### src/rtl/vga_draw_arbiter_pkg.sv
// rtl/vga_draw_arbiter_pkg.sv - shared types and constants for the VGA draw arbiter
package vga_draw_arbiter_pkg;

    localparam logic [2:0] COL_WALL  = 3'b000;
    localparam logic [2:0] COL_PATH  = 3'b111;
    localparam logic [2:0] COL_START = 3'b010;
    localparam logic [2:0] COL_EXIT  = 3'b100;
    localparam logic [2:0] COL_OTHER = 3'b001;

    localparam logic [2:0] MEM_WALL  = 3'd0;
    localparam logic [2:0] MEM_PATH  = 3'd1;
    localparam logic [2:0] MEM_START = 3'd2;
    localparam logic [2:0] MEM_EXIT  = 3'd3;

    typedef enum logic [1:0] {
        JOB_MAZE,
        JOB_ERASE,
        JOB_DRAW
    } job_t;

    typedef enum logic [2:0] {
        IDLE,
        RD,
        WAITRD,
        FILL,
        NEXT,
        DONE,
        RELEASE
    } state_t;

    // Maze memory code to pixel colour; codes 4-7 are reserved and all draw as COL_OTHER.
    function automatic logic [2:0] cell_colour(input logic [2:0] code);
        case (code)
            MEM_WALL:  return COL_WALL;
            MEM_PATH:  return COL_PATH;
            MEM_START: return COL_START;
            MEM_EXIT:  return COL_EXIT;
            default:   return COL_OTHER;
        endcase
    endfunction

endpackage

### src/rtl/vga_draw_arbiter_cell_pixel_counter.sv
// rtl/vga_draw_arbiter_cell_pixel_counter.sv - sweeps one grid cell into CELL x CELL pixel coordinates
module cell_pixel_counter #(
    parameter int CELL = 4,
    parameter int X0   = 40,
    parameter int Y0   = 20
) (
    input  logic       clock,
    input  logic       reset,
    input  logic       advance,
    input  logic [4:0] cx,
    input  logic [4:0] cy,
    output logic [7:0] px,
    output logic [6:0] py,
    output logic       last
);

    localparam int FW = (CELL > 1) ? $clog2(CELL) : 1;
    localparam logic [FW-1:0] EDGE = FW'(CELL - 1);

    logic [FW-1:0] fx;
    logic [FW-1:0] fy;
    logic          fx_wrap;

    assign fx_wrap = (fx == EDGE);
    assign last    = fx_wrap && (fy == EDGE);

    // A full sweep wraps both counters back to zero, so the next cell starts clean.
    always_ff @(posedge clock) begin
        if (reset) begin
            fx <= '0;
            fy <= '0;
        end else if (advance) begin
            if (fx_wrap) begin
                fx <= '0;
                fy <= (fy == EDGE) ? '0 : fy + FW'(1);
            end else begin
                fx <= fx + FW'(1);
            end
        end
    end

    assign px = 8'(X0) + 8'(cx) * 8'(CELL) + 8'(fx);
    assign py = 7'(Y0) + 7'(cy) * 7'(CELL) + 7'(fy);

endmodule

### src/rtl/vga_draw_arbiter.sv
// rtl/vga_draw_arbiter.sv - fixed-priority owner of the VGA pixel port and the maze memory read port
module vga_draw_arbiter
    import vga_draw_arbiter_pkg::*;
#(
    parameter int         CELL          = 4,
    parameter int         GRID_W        = 20,
    parameter int         GRID_H        = 20,
    parameter int         X0            = 40,
    parameter int         Y0            = 20,
    parameter logic [2:0] PLAYER_COLOUR = 3'b110
) (
    input  logic       clock,
    input  logic       reset,
    input  logic       draw_maze,
    input  logic       erase_box,
    input  logic       draw_box,
    input  logic [4:0] draw_x,
    input  logic [4:0] draw_y,
    input  logic [4:0] prev_x,
    input  logic [4:0] prev_y,
    input  logic [2:0] mem_data,
    output logic [8:0] mem_addr,
    output logic       mem_rd,
    output logic       mem_busy,
    output logic [7:0] vga_x,
    output logic [6:0] vga_y,
    output logic [2:0] vga_colour,
    output logic       plot,
    output logic       done_maze,
    output logic       done_erase,
    output logic       done_draw
);

    state_t     state;
    job_t       job;
    logic [4:0] cx;
    logic [4:0] cy;
    logic [2:0] colour;
    logic [7:0] px;
    logic [6:0] py;
    logic       last_pixel;
    logic       erase_ok;
    logic       draw_ok;
    logic       held;

    cell_pixel_counter #(
        .CELL (CELL),
        .X0   (X0),
        .Y0   (Y0)
    ) u_counter (
        .clock   (clock),
        .reset   (reset),
        .advance (state == FILL),
        .cx      (cx),
        .cy      (cy),
        .px      (px),
        .py      (py),
        .last    (last_pixel)
    );

    assign erase_ok = (int'(prev_x) < GRID_W) && (int'(prev_y) < GRID_H);
    assign draw_ok  = (int'(draw_x) < GRID_W) && (int'(draw_y) < GRID_H);

    // RELEASE waits on whichever request was granted, so a held level is not served twice.
    always_comb begin
        held = 1'b0;
        case (job)
            JOB_MAZE:  held = draw_maze;
            JOB_ERASE: held = erase_box;
            default:   held = draw_box;
        endcase
    end

    assign mem_rd   = (state == RD);
    assign mem_busy = (state != IDLE);
    assign mem_addr = mem_rd ? (9'(cy) * 9'(GRID_W) + 9'(cx)) : '0;

    always_ff @(posedge clock) begin
        if (reset) begin
            state      <= IDLE;
            job        <= JOB_MAZE;
            cx         <= '0;
            cy         <= '0;
            colour     <= '0;
            vga_x      <= '0;
            vga_y      <= '0;
            vga_colour <= '0;
            plot       <= 1'b0;
            done_maze  <= 1'b0;
            done_erase <= 1'b0;
            done_draw  <= 1'b0;
        end else begin
            plot       <= 1'b0;
            done_maze  <= 1'b0;
            done_erase <= 1'b0;
            done_draw  <= 1'b0;
            case (state)
                IDLE: begin
                    if (draw_maze) begin
                        job   <= JOB_MAZE;
                        cx    <= '0;
                        cy    <= '0;
                        state <= RD;
                    end else if (erase_box) begin
                        job   <= JOB_ERASE;
                        cx    <= prev_x;
                        cy    <= prev_y;
                        state <= erase_ok ? RD : DONE;
                    end else if (draw_box) begin
                        job    <= JOB_DRAW;
                        cx     <= draw_x;
                        cy     <= draw_y;
                        colour <= PLAYER_COLOUR;
                        state  <= draw_ok ? FILL : DONE;
                    end
                end
                RD: state <= WAITRD;
                WAITRD: begin
                    colour <= cell_colour(mem_data);
                    state  <= FILL;
                end
                FILL: begin
                    plot       <= 1'b1;
                    vga_x      <= px;
                    vga_y      <= py;
                    vga_colour <= colour;
                    if (last_pixel) begin
                        state <= (job == JOB_MAZE) ? NEXT : DONE;
                    end
                end
                NEXT: begin
                    if (cx == 5'(GRID_W - 1)) begin
                        cx <= '0;
                        cy <= cy + 5'd1;
                        state <= (cy == 5'(GRID_H - 1)) ? DONE : RD;
                    end else begin
                        cx    <= cx + 5'd1;
                        state <= RD;
                    end
                end
                DONE: begin
                    case (job)
                        JOB_MAZE:  done_maze  <= 1'b1;
                        JOB_ERASE: done_erase <= 1'b1;
                        default:   done_draw  <= 1'b1;
                    endcase
                    state <= RELEASE;
                end
                RELEASE: begin
                    if (!held) begin
                        state <= IDLE;
                    end
                end
                default: state <= IDLE;
            endcase
        end
    end

endmodule
### config.mk
export PLATFORM = asap7
export DESIGN_NAME = vga_draw_arbiter
export DESIGN_NICKNAME = d
export VERILOG_FILES = /design/src/rtl/vga_draw_arbiter_pkg.sv /design/src/rtl/vga_draw_arbiter_cell_pixel_counter.sv /design/src/rtl/vga_draw_arbiter.sv
export SDC_FILE = /design/constraint.sdc
export NUM_CORES = 1
export LEC_CHECK = 0
export BUFFER_PORTS_ARGS = -buffer_cell BUFx3_ASAP7_75t_R
export CORE_MARGIN = 2
export CORE_UTILIZATION = 55
export CORNER = WC
export DETAILED_ROUTE_END_ITERATION = 16
export MAX_ROUTING_LAYER = M5
export PLACE_DENSITY = 0.8
export REMOVE_ABC_BUFFERS = 1
export SETUP_SLACK_MARGIN = 50.0
export SYNTH_ARGS = -nofsm -noshare
export SYNTH_HDL_FRONTEND = slang
export SYNTH_HIERARCHICAL = 1
export SYNTH_MINIMUM_KEEP_SIZE = 0
export SYNTH_SLANG_ARGS = --single-unit
### constraint.sdc
# times in ps, capacitances in fF
create_clock -name clock -period 530 [get_ports clock]
set_input_delay 26.5 -clock clock [delete_from_list [all_inputs] [get_ports clock]]
set_output_delay 26.5 -clock clock [all_outputs]
set_load 5 [all_outputs]
# [After elaboration in Yosys (flattened, before gate mapping)]
# Index checks and enable logic that the tools add are counted.
[word_totals] register_bits=44 output_inout_bits=33 word_cells=105
[classes] addsub=9 n_mul=1 order_cmp=4 n_eq_ne=21 n_mux=37 bitwise=1 reduce_logical=18
[op_table] operator="$mux 5" n=8
[op_table] operator="$mux 3" n=12
[op_table] operator="$pmux 3 s7" n=1
[op_table] operator="$lt 5x5->1 const B" n=4
[op_table] operator="$pmux 5 s2" n=2
[op_table] operator="$eq 3x2->1 const B" n=4
[op_table] operator="$ne 2x2->1 const B" n=6
[op_table] operator="$pmux 3 s4" n=1
[op_table] operator="$add 5x1->5 const B" n=2
[op_table] operator="$eq 5x5->1 const B" n=2
[op_table] operator="$mux 2" n=5
[op_table] operator="$add 9x5->9" n=1
[op_table] operator="$eq 3x3->1 const B" n=3
[op_table] operator="$mux 9" n=1
[op_table] operator="$add 6x7->8 const A" n=1
[op_table] operator="$add 8x2->8" n=1
[op_table] operator="$add 5x7->7 const A" n=1
[op_table] operator="$add 7x2->7" n=1
[op_table] operator="$mul 5x3->7 const B" n=1
[op_table] operator="$eq 3x1->1 const B" n=2
[op_table] operator="$logic_not 3->1" n=2
[op_table] operator="$pmux 3 s2" n=1
[op_table] operator="$reduce_and 2->1" n=3
[op_table] operator="$reduce_and 3->1" n=2
[op_table] operator="other kinds (13)" n=24

# [Logic depth before layout (Yosys ltp)]
# Gate-level depths: netlist (run 1).
[logic_depth] ltp_word=7 ltp_mapped=9 ltp_nobuf=8

# [Hierarchy]
# The synthesis (run 1) kept the hierarchy.
[modules_own_cells] module="vga_draw_arbiter" n_inst=1 cells_each=339 area_per_inst_um2=39.585 seq_area_each_um2=11.664
[modules_own_cells] module="cell_pixel_counter" n_inst=1 cells_each=40 area_per_inst_um2=4.709 seq_area_each_um2=1.166

# [Least setup slack after synthesis (run 1)]
# OpenSTA, ideal clock, no wires.
[synth_path] kind="register to output" startpoint="register cy[1]" endpoint="output mem_addr[8]" arrival_time_ps=472.5 required_time_ps=503.5 slack_ps=31.0 stages_incl_launch_ff=10 n_path_buf=1 cell_sequence="DFFHQNx1 > BUFx2 > XOR2x2 > NAND2x1 > FAx1 > XNOR2x2 > XNOR2x2 > INVx1 > AND3x1 > OA21x2"
[synth_between] elab_chain_cells=3
[synth_rtl] element="from (decl)" line="vga_draw_arbiter.sv:37" text="logic [4:0] cy;"
[synth_rtl] element="from (signal assigned)" line="vga_draw_arbiter.sv:107" text="cy <= prev_y;"
[synth_rtl] element="from (signal assigned)" line="vga_draw_arbiter.sv:112" text="cy <= draw_y;"
[synth_rtl] element="from (signal assigned)" line="vga_draw_arbiter.sv:134" text="cy <= cy + 5'd1;"
[synth_rtl] element="$mul 5x3->7" line="vga_draw_arbiter.sv:76" text="assign mem_addr = mem_rd ? (9'(cy) * 9'(GRID_W) + 9'(cx)) : '0;"
[synth_rtl] element="$add 9x5->9" line="vga_draw_arbiter.sv:76"
[synth_rtl] element="$mux 9" line="vga_draw_arbiter.sv:76"
[synth_rtl] element="to (decl)" line="vga_draw_arbiter.sv:22" text="output logic [8:0] mem_addr,"
# No other way between the ends.

# [Worst setup path in the final report (run 1)]
[layout_path] startpoint="register cy[2]" endpoint="output mem_addr[7]"
# The elaborated chain is that of the path after synthesis.

==> metrics.md, run 1 <==
| Metric | Value |
|---|---|
| Mapped Area | `44.3 um2` |
| IO Port Bufs | `60` |
| Sequential Area | `12.8 um2` |
| Yosys reg bits | `44` |
| Clock Skew | `9.38 ps` |
| Final net count | `about 460` |
| Global-route wire length before repair | `1390 um` |
| Hold WS | `2.41 ps` |
| Leak pwr | `730 nW` |
| Reg2reg end | `vga_y[6]` |
| Diodes inserted | `0` |
| Reg2reg path depth | `9` |
| Reg2reg setup slack | `64 ps` |
| Post-synth ARST share | `0` |
| Final ANT Viol Nets | `0` |
| Max-cap violations | `0` |
| Design Area, Final | `51.5 um2` |
| Synth area leader | `DFFHQNx1` |
| DIE AREA | `168 um2` |
| Main synth FF type | `DFFHQNx1` |
| Area share of the largest cell type after synthesis | `0.290` |
| Worst setup slack after layout | `-45.1 ps` |
| Grt ovf | `0` |
| Final setup fails | `4` |
| Top cells by count, synth | `56 x INVx1, 44 x DFFHQNx1, 37 x BUFx2` |
| Seq/Total Area, Yosys | `0.290` |
| Initial drt markers | `101` |
| Number of remaining DRC errors | `0` |
| Total power | `0.000310 W` |
| CP Capture Type | `primary output` |
| Maximum net fanout on the critical path | `5` |
| Netlist cell types | `37` |
| Synth Warn # | `33` |
| Clk sinks | `44` |
| Drt pass-1 iters | `3` |
| Die Span Y | `between 10 and 15 um` |
| Dominant cells by area after synthesis | `DFFHQNx1 29%, OA211x2 7.4%, BUFx2 6.1%` |
| Share of cells above drive strength 1 | `0.519` |
| Number of global-route vias before repair | `about 3000` |
| Required time worst endpoint | `503 ps` |
| Setup TNS | `-115 ps` |
| Hold crit path type | `primary input to flop` |
| Initial core utilization | `0.575` |
| Mean area per synthesized cell | `approximately 0.12 um2` |
| Core area | `77.0 um2` |
| Max Freq | `between 1.5 and 2 GHz` |
| Most frequent cell after synthesis | `INVx1` |
| CTS tree | `done` |
| Clk pwr share | `0.171` |
| DRT Wirelength | `856 um` |
| Total GRT Usage | `0.0805` |
| Root buffer cell | `BUFx2` |
| Vias | `roughly 3200` |
| IO Pins | `61` |
| Power density over the cells | `6020 nW/um2` |
| Sequential Power Share | `0.341` |
| Net Switching | `0.000109 W` |
| Critical path arrival | `549 ps` |
| Hold path startpoint | `draw_box` |
| Largest net degree at the start of global routing | `30` |
| Fill cells | `420` |
| Multi-input gate area | `25.7 um2` |
| Critical R2R Launch | `cy[0]` |
| Avg WL per Cell | `1.74 um` |
| GPL Wtd Cong | `0.584` |
| Die X | `between 10 and 15 um` |
| Internal | `0.000200 W` |
| Num rows | `32` |
| Hold Violations, Final | `0` |
| H-Tree Depth | `2` |
| RSZ-0062 raised after global routing | `true` |
| Max Slew Vio Count | `0` |
| Worst-path clk slew | `between 60 and 70 ps` |
| Crit path capture | `mem_addr[7]` |
| Worst slew margin | `0.179` |
| Post-DP Area | `approximately 49 um2` |
| Finished Core Util | `0.669` |
| Sw frac | `0.352` |
| Status | `finished with violations` |
| Peak VDD IR | `1.66 mV` |
| Pin slew with the least headroom to its limit | `around 260 ps` |
| Detailed placement HPWL | `682 um` |
| Final Critical Period | `575 ps` |
| Cells after Synth | `~380` |
| Failing checks | `setup timing` |
| Vias per inst | `6.60` |
| Synth-to-layout area growth | `16.3%` |
| CP Class | `flop to primary output` |
| Later-pin clock latency in the skew report | `between 80 and 90 ps` |
| Comb power frac | `0.488` |
| Clk buf depth | `2` |
| Startpoint types | `flop` |
| Period utilization | `1.09` |
| CTS buffer count | `5` |
| CP startpoint | `cy[2]` |
## flip-flops by register name, summed over array words and instances, names as in the netlist
name and cells:
u_counter/fy 2, done_draw 1, done_maze 1, vga_y 7
colour 3, cy 5, vga_colour 3, plot 1
state 3, done_erase 1, job 2, vga_x 8
u_counter/fx 2, cx 5
## routing by layer
metal	global-route usage	share of wire	routed length, um	up-vias
M3	0.123	0.47	399	188
M7	-	0	0	-
M4	0.0305	0.12	106	32
M5	0.0151	0.033	28	0
M2	0.132	0.38	322	1702
M1	-	-	-	1324
M6	-	0	0	0
## cell usage in the layout (no fill, tap or decap), types with 2 or more instances in the layout
cell       n
FAx1       3
NAND2x1   18
BUFx2     25
AO22x1     4
OA22x2     2
AOI211x1   4
AO221x1    2
OR5x1      2
AO21x1    25
AND2x4     2
OA211x2   28
OR2x2     18
XNOR2x2   13
INVx2      2
INVx1     55
DFFHQNx1  44
OR3x1      8
AO31x2     3
OA21x2    16
OR4x1      5
AO32x1     4
NOR2x1     8
INVx3      2
AND2x2    29
BUFx6f     6
OAI21x1    4
AOI21x1    6
AND3x1    12
BUFx3     58
XOR2x2     8
## worst min path at each step
stage | endpoint | slack, ps | cells past startpoint
2_1_floorplan | cy[2] | 18 | 1
3_3_place_gp | cy[4] | 69 | 2
3_5_place_dp | cy[4] | 70 | 2
4_1_cts | job[1] | 2 | 4
5_1_grt | colour[1] | 0.8 | 4
6_report | job[1] | 2 | 4
## through the flow
step	cells	setup slack, ps
after global placement	471	47.4
after CTS	490	-36.5
after floorplan	337	-56.5
after global routing	492	-63.5
final	492	-45.1
after detailed placement	471	34.8
## power by group through the flow
| stage | registers (W) | clock network, W | logic [W] |
|---|---|---|---|
| final | 0.000106 | 0.0000531 | 0.000151 |
| after global placement | 0.000109 | 0 | 0.000143 |
| after floorplan | 0.000113 | 0 | 0.000110 |
| after CTS | 0.000106 | 0.0000533 | 0.000150 |
| after detailed placement | 0.000109 | 0 | 0.000144 |
| after global routing | 0.000107 | 0.0000553 | 0.000158 |
## cell families after synthesis
kind of cell	after synthesis	share of synthesized area
fa+ha+maj	3	0.0138
compound gates	100	0.261
flops	44	0.290
xor+xnor	21	0.0760
simple gates	109	0.223
buf+inv	102	0.137
## repair_timing
action                                  4_1_cts  5_1_grt
pin swaps                                    12        9
hold buffers                                  6        0
resized for setup                            17        2
setup buffers                                 6        2
cloned                                        0        0
hold endpoints to repair                      9        0
endpoints found under the setup margin        5        5
## layout make-up
class | count | share of cell area
Sequential cell | 44 | 0.249
Inverter | 60 | 0.0535
Tap cell | 64 | 0.0362
Clock buffer | 7 | 0.0195
Multi-Input combinational cell | 233 | 0.498
Timing Repair Buffer | 84 | 0.144
## worst max-delay path, stage by stage, from the launching register on
cell,delay [ps]
DFFHQNx1,122
XNOR2x2,73
FAx1,83
OA211x2,86
XNOR2x2,48
AND2x4,27
BUFx6f,27
(Power assumes the default switching activity.)
==> inputs of run 2 (changes only) <==
--- a/config.mk
+++ b/config.mk
@@ -11,7 +11,7 @@
 export CORNER = WC
 export DETAILED_ROUTE_END_ITERATION = 16
 export MAX_ROUTING_LAYER = M5
-export PLACE_DENSITY = 0.8
+export PLACE_DENSITY = 0.84
 export REMOVE_ABC_BUFFERS = 1
 export SETUP_SLACK_MARGIN = 50.0
 export SYNTH_ARGS = -nofsm -noshare
==> run 2 against run 1 <==
Compared with the run above:
- the flow still finishes with violations (setup timing)
- non-clock buffer count is 7 higher
- final cell count is 1.6% higher
- design area is 1.1% higher
- die area stayed put
- sequential power hardly changed
- total power is 0.24% lower
- via count is 2.2% lower
- highest routed layer unchanged
==> metrics.md, run 2 (synthesis gave the netlist of run 1 again) <==
| Metric | Value |
|---|---|
| Most flop-heavy register | `vga_x (unchanged)` |
| Most common cell after layout, fill and taps aside | `BUFx3 (unchanged)` |
| Multi-input gate area | `25.7 um2 (unchanged)` |
| Hold Violations, Final | `0 (unchanged)` |
| Vias per inst | `6.35 (was 6.60)` |
| CP Class | `flop to primary output (unchanged)` |
| Fill cells | `392 (was 420)` |
| IO Pins | `61 (unchanged)` |
| CP startpoint | `cy[1] (was cy[2])` |
| Leak pwr | `741 nW (was 730 nW)` |
| Later-pin clock latency in the skew report | `85 ps (was 83 ps)` |
| Setup TNS | `-80.3 ps (was -115 ps)` |
| Synth-to-layout area growth | `17.6% (was 16.3%)` |
| Max-cap violations | `0 (unchanged)` |
| CTS buffer count | `5 (unchanged)` |
| CP Capture Type | `primary output (unchanged)` |
| Number of global-route vias before repair | `2980 (was 3020)` |
| Number of remaining DRC errors | `0 (unchanged)` |
| Hold crit path type | `primary input to flop (unchanged)` |
| Power density over the cells | `5940 nW/um2 (was 6020 nW/um2)` |
| Final setup fails | `3 (was 4)` |
| DRT Wirelength | `836 um (was 856 um)` |
| Max Slew Vio Count | `0 (unchanged)` |
| Root buffer cell | `BUFx2 (unchanged)` |
| Worst-path clk slew | `67 ps (was 63 ps)` |
| Drt pass-1 iters | `4 (was 3)` |
| Share of cells above drive strength 1 | `0.530 (was 0.519)` |
| Final Critical Period | `564 ps (was 575 ps)` |
| Critical path arrival | `538 ps (was 549 ps)` |
| Clk sinks | `44 (unchanged)` |
| Worst setup slack after layout | `-34.2 ps (was -45.1 ps)` |
| Required time worst endpoint | `503 ps (about the same)` |
| Total power | `0.000309 W (was 0.000310 W)` |
| Detailed placement HPWL | `674 um (was 682 um)` |
| Num rows | `32 (unchanged)` |
| Final ANT Viol Nets | `0 (unchanged)` |
| GPL Wtd Cong | `0.594 (was 0.584)` |
| Grt ovf | `0 (unchanged)` |
| Die Span Y | `13.0 um (unchanged)` |
| Initial drt markers | `81 (was 101)` |
| Most frequent cells in the layout | `61 x BUFx3, 54 x INVx1, 44 x DFFHQNx1 (was 58 x BUFx3, 55 x INVx1, 44 x DFFHQNx1)` |
| Hold path startpoint | `erase_box (was draw_box)` |
| DIE AREA | `168 um2 (unchanged)` |
| Critical R2R Launch | `state[0] (was cy[0])` |
| Max Freq | `1.77 GHz (was 1.74 GHz)` |
| IO Port Bufs | `60 (unchanged)` |
| Pin slew with the least headroom to its limit | `255 ps (was 263 ps)` |
| RSZ-0062 raised after global routing | `true (unchanged)` |
| Core area | `77.0 um2 (unchanged)` |
| Final net count | `466 (was 459)` |
| Maximum net fanout on the critical path | `2 (was 5)` |
| Largest net degree at the start of global routing | `30 (unchanged)` |
| Reg2reg setup slack | `70 ps (was 64 ps)` |
| Failing checks | `setup timing (unchanged)` |
| Pre-CTS WS | `34.6 ps (was 34.8 ps)` |
| Peak VDD IR | `2.08 mV (was 1.66 mV)` |
| Min-Delay Endpoint | `job[0] (was job[1])` |
| Top Registers | `vga_x x8, vga_y x7 (unchanged)` |
| Avg WL per Cell | `1.67 um (was 1.74 um)` |
| WHS Path Cells | `3 (was 4)` |
| Placed instance count | `472 (was 471)` |
| Vias | `3175 (was 3246)` |
| Worst slew margin | `0.202 (was 0.179)` |
| Initial core utilization | `0.575 (unchanged)` |
| Clock Skew | `9.18 ps (was 9.38 ps)` |
| CTS tree | `done (unchanged)` |
| H-Tree Depth | `2 (unchanged)` |
| Reg2reg path depth | `5 (was 9)` |
| Startpoint types | `flop (unchanged)` |
| Global-route wire length before repair | `1370 um (was 1390 um)` |
| Die X | `13.0 um (unchanged)` |
| Period utilization | `1.06 (was 1.09)` |
| Reg2reg end | `cy[1] (was vga_y[6])` |
| Total GRT Usage | `0.0798 (was 0.0805)` |
| Sequential Area | `12.8 um2 (unchanged)` |
| Diodes inserted | `0 (unchanged)` |
| Post-Layout Cell Count | `500 (was 492)` |
| Number of flip-flops in the largest register | `8 (unchanged)` |
| Clk buf depth | `2 (unchanged)` |
| Status | `finished with violations (unchanged)` |
## run 2: cell count changes in the layout (fill, tap and decap cells not counted), sizes merged
cell	before	now
INV	60	62
BUF	91	97
## run 2: through the flow
stage / instance area (um2) / util / hold slack (ps)
final: 52.1 / 0.677 / 6.99
after detailed placement: 48.9 / 0.635 / 70.0
after global routing: 52.1 / 0.677 / 1.18
after global placement: 48.9 / 0.635 / 69.4
after floorplan: 41.0 / - / 17.8
after CTS: 51.7 / 0.671 / 0.493
## run 2: routing by layer
metal / share of wire / up-vias / wire length [um] / GRT usage
M7: 0 / - / 0 / -
M6: 0 / 0 / 0 / -
M5: 0.038 / 0 / 32 / 0.0173
M4: 0.13 / 27 / 110 / 0.0288
M3: 0.46 / 188 / 385 / 0.119
M2: 0.37 / 1621 / 307 / 0.134
M1: - / 1339 / - / -
## run 2: layout make-up
type                            count  share of cell area
Clock buffer                        6              0.0154
Clock inverter                      2             0.00364
Inverter                           60              0.0532
Multi-Input combinational cell    233               0.493
Sequential cell                    44               0.246
Tap cell                           64              0.0358
Timing Repair Buffer               91               0.153
## run 2: power breakdown
group / switching (W) / internal (W) / total (W)
combinational: 0.0000757 / 0.0000764 / 0.000153
clock: 0.0000269 / 0.0000243 / 0.0000513
sequential: 0.00000856 / 0.0000967 / 0.000105
total: 0.000111 / 0.000197 / 0.000309
## run 2: worst max-delay path, cell delays in order (launching register included)
cell and delay [ps]:
DFFHQNx1 102, XOR2x2 66, NAND2x2 17, FAx1 39, XNOR2x2 65, XNOR2x2 49, XNOR2x2 57, AND2x4 29
BUFx6f 28
## run 2: timing repair
action,CTS,global route
setup endpoints to repair,5,22
resized for setup,18,5
endpoints found under the hold margin,10,2
hold buffers,8,2
setup buffers,8,2
pin swaps,10,8
## run 2: worst max-delay path by stage
stage	to	cells past startpoint
after floorplan	u_counter/fy[1]	5
after global placement	mem_addr[7]	7
after detailed placement	mem_addr[7]	7
after CTS	mem_addr[7]	8
after global routing	mem_addr[7]	8
final	mem_addr[7]	8
==> inputs of run 3 (changes only) <==
--- a/config.mk
+++ b/config.mk
@@ -10,12 +10,9 @@
 export CORE_UTILIZATION = 55
 export CORNER = WC
 export DETAILED_ROUTE_END_ITERATION = 16
-export MAX_ROUTING_LAYER = M5
 export PLACE_DENSITY = 0.84
 export REMOVE_ABC_BUFFERS = 1
 export SETUP_SLACK_MARGIN = 50.0
 export SYNTH_ARGS = -nofsm -noshare
 export SYNTH_HDL_FRONTEND = slang
-export SYNTH_HIERARCHICAL = 1
-export SYNTH_MINIMUM_KEEP_SIZE = 0
 export SYNTH_SLANG_ARGS = --single-unit
==> run 3 against run 2 <==
Compared with the run above:
- the run still ends with setup timing unresolved
- design area decreased by 2.4%
- area after synthesis fell by 1.1%
- via count rose by 2.9%
- maximum frequency is 1.5% lower
- sequential power barely moved
- register-to-register slack gained 13 ps
- die area is 0.75% lower
- setup slack worse by 8.7 ps
- sequential cell count stayed put
- clock skew grew 2.0 ps
- critical endpoint unchanged
- largest cell class unchanged
==> metrics.md, run 3 <==
| Metric | Value |
|---|---|
| Final Critical Period | `573 ps (was 564 ps)` |
| Worst-path clk slew | `64 ps (was 67 ps)` |
| DRT Wirelength | `896 um (was 836 um)` |
| Hold Violations, Final | `0 (unchanged)` |
| CTS tree | `done (unchanged)` |
| Setup TNS | `-139 ps (was -80.3 ps)` |
| CTS buffer count | `5 (unchanged)` |
| Avg WL per Cell | `1.83 um (was 1.67 um)` |
| Leak pwr | `705 nW (was 741 nW)` |
| Synth-to-layout area growth | `16.0% (was 17.6%)` |
| RSZ-0062 raised after global routing | `true (unchanged)` |
| Finished Core Util | `0.664 (was 0.677)` |
| DIE AREA | `167 um2 (was 168 um2)` |
| Hold crit path type | `primary input to flop (unchanged)` |
| Netlist cell types | `37 (unchanged)` |
| Yosys reg bits | `44 (unchanged)` |
| Period utilization | `1.08 (was 1.06)` |
| Max Freq | `1.75 GHz (was 1.77 GHz)` |
| Largest net degree at the start of global routing | `24 (was 30)` |
| Global-route wire length before repair | `1430 um (was 1370 um)` |
| Synth Warn # | `1 (was 33)` |
| Number of remaining DRC errors | `0 (unchanged)` |
| Most flop-heavy register | `vga_x (unchanged)` |
| Dominant cells by area after synthesis | `DFFHQNx1 29%, AO21x1 6.6%, OA211x2 5.6% (was DFFHQNx1 29%, OA211x2 7.4%, BUFx2 6.1%)` |
| Drt pass-1 iters | `4 (unchanged)` |
| Most frequent cell after synthesis | `INVx1 (unchanged)` |
| Required time worst endpoint | `503 ps (about the same)` |
| Cells after Synth | `367 (was 379)` |
| Startpoint types | `flop (unchanged)` |
| CP Class | `flop to primary output (unchanged)` |
| Mapped Area | `43.8 um2 (was 44.3 um2)` |
| Most frequent cells in the layout | `61 x BUFx3, 46 x INVx1, 43 x DFFHQNx1 (was 61 x BUFx3, 54 x INVx1, 44 x DFFHQNx1)` |
| Max Slew Vio Count | `0 (unchanged)` |
| Total GRT Usage | `0.0643 (was 0.0798)` |
| Later-pin clock latency in the skew report | `85 ps (about the same)` |
| IO Port Bufs | `60 (unchanged)` |
| Pin slew with the least headroom to its limit | `168 ps (was 255 ps)` |
| Detailed placement HPWL | `697 um (was 674 um)` |
| Critical path arrival | `546 ps (was 538 ps)` |
| CP Capture Type | `primary output (unchanged)` |
| Area share of the largest cell type after synthesis | `0.293 (was 0.290)` |
| H-Tree Depth | `2 (unchanged)` |
| Reg2reg path depth | `6 (was 5)` |
| Die Span Y | `12.9 um (was 13.0 um)` |
| Peak VDD IR | `1.54 mV (was 2.08 mV)` |
| WHS Path Cells | `4 (was 3)` |
| Die X | `12.9 um (was 13.0 um)` |
| Status | `finished with violations (unchanged)` |
| Max-cap violations | `0 (unchanged)` |
| Seq/Total Area, Yosys | `0.293 (was 0.290)` |
| IO Pins | `61 (unchanged)` |
| Number of flip-flops in the largest register | `8 (unchanged)` |
| Clk sinks | `44 (unchanged)` |
| Share of cells above drive strength 1 | `0.459 (was 0.530)` |
| Maximum net fanout on the critical path | `10 (was 2)` |
| Core area | `76.5 um2 (was 77.0 um2)` |
| Root buffer cell | `BUFx2 (unchanged)` |
| Worst setup slack after layout | `-43.0 ps (was -34.2 ps)` |
| Final setup fails | `5 (was 3)` |
| Clk buf depth | `2 (unchanged)` |
| Vias | `3266 (was 3175)` |
| Most common cell after layout, fill and taps aside | `BUFx3 (unchanged)` |
| Num rows | `32 (unchanged)` |
| Initial drt markers | `110 (was 81)` |
| Power density over the cells | `5450 nW/um2 (was 5940 nW/um2)` |
| Top Registers | `vga_x x8, vga_y x7 (unchanged)` |
| Final net count | `455 (was 466)` |
| Total power | `0.000277 W (was 0.000309 W)` |
| Grt ovf | `0 (unchanged)` |
| Mean area per synthesized cell | `0.119 um2 (was 0.117 um2)` |
| Worst slew margin | `0.474 (was 0.202)` |
| GPL Wtd Cong | `0.541 (was 0.594)` |
| Top cells by count, synth | `47 x INVx1, 44 x DFFHQNx1, 33 x AO21x1 (was 56 x INVx1, 44 x DFFHQNx1, 37 x BUFx2)` |
| Vias per inst | `6.68 (was 6.35)` |
| Clock Skew | `11.2 ps (was 9.18 ps)` |
| Number of global-route vias before repair | `3007 (was 2980)` |
| Initial core utilization | `0.573 (was 0.575)` |
| Failing checks | `setup timing (unchanged)` |
| Post-synth ARST share | `0 (unchanged)` |
| Main synth FF type | `DFFHQNx1 (unchanged)` |
| Synth area leader | `DFFHQNx1 (unchanged)` |
| Diodes inserted | `0 (unchanged)` |
| Final ANT Viol Nets | `0 (unchanged)` |
run 3: changes by cell type after synthesis, moves of 5 or more:
cell | previous run | this run
INVx1 | 56 | 47
NAND2x1 | 19 | 14
OA211x2 | 28 | 21
NOR2x1 | 9 | 16
OR3x1 | 8 | 13
AND4x1 | 0 | 7
AO21x1 | 25 | 33
BUFx2 | 37 | 31
OR2x2 | 18 | 5
AND2x2 | 30 | 25
run 3: metal layers:
metal  track usage  up-vias  routed length [um]
M1               -     1331                   -
M2           0.133     1716                 327
M3           0.134      189                 440
M4          0.0273       30                 102
M5          0.0174        0                  26
M6               0        0                   0
M7               0        -                   0
run 3: cell families after synthesis:
logic type,count (synthesis),synth area share
AO/OA/AOI/OAI,104,0.271
AND/OR/NAND/NOR,104,0.218
buffers and inverters,92,0.130
flip-flops,44,0.293
XOR/XNOR,20,0.0732
adder cells (fa/ha/maj),3,0.0140
run 3: where the power goes:
| group | internal [W] | switching, W |
|---|---|---|
| combinational | 0.0000656 | 0.0000693 |
| clock | 0.0000120 | 0.0000260 |
| sequential | 0.0000946 | 0.00000871 |
run 3: worst paths after layout:
check / end / slack [ps] / start
worst max register to register: cy[0] / 83 / state[0]
worst max-delay path: mem_addr[7] / -43 / cy[1]
worst min register to register: vga_y[4] / 90 / vga_y[4]
worst min-delay path: cx[3] / 10 / draw_x[3]
run 3: area by class of cell:
cell class,count,area [um2]
flip-flops and latches,44,12.8
multi-input cells,231,25.3
fillers,409,25.7
repair buffers,92,7.89
inverters,50,2.25
clock buffers,6,0.481
well taps,64,1.87
clock inverters,2,0.175
run 3: metrics by stage:
stage	instances	hold slack [ps]	cell area, um2	setup slack (ps)
3_3_place_gp	460	74.4	48.2	47.6
4_1_cts	482	0.136	50.3	-40.3
3_5_place_dp	460	75.3	48.2	38.3
6_report	489	10.1	50.8	-43.0
2_1_floorplan	325	17.8	40.3	7.37
5_1_grt	489	4.77	50.8	-67.3
run 3: timing repair:
item / CTS / global route
resized for setup: 16 / 0
setup buffers: 7 / 5
hold buffers: 7 / 2
endpoints found under the hold margin: 11 / 3
pin swaps: 7 / 2
endpoints found under the setup margin: 9 / 8
run 3: critical path, stage by stage, from the launching register on:
cell	delay, ps
DFFHQNx1	97
BUFx3	52
NOR2x1	34
FAx1	86
INVx1	22
OA211x2	52
XNOR2x2	57
AND2x2	31
BUFx6f	29
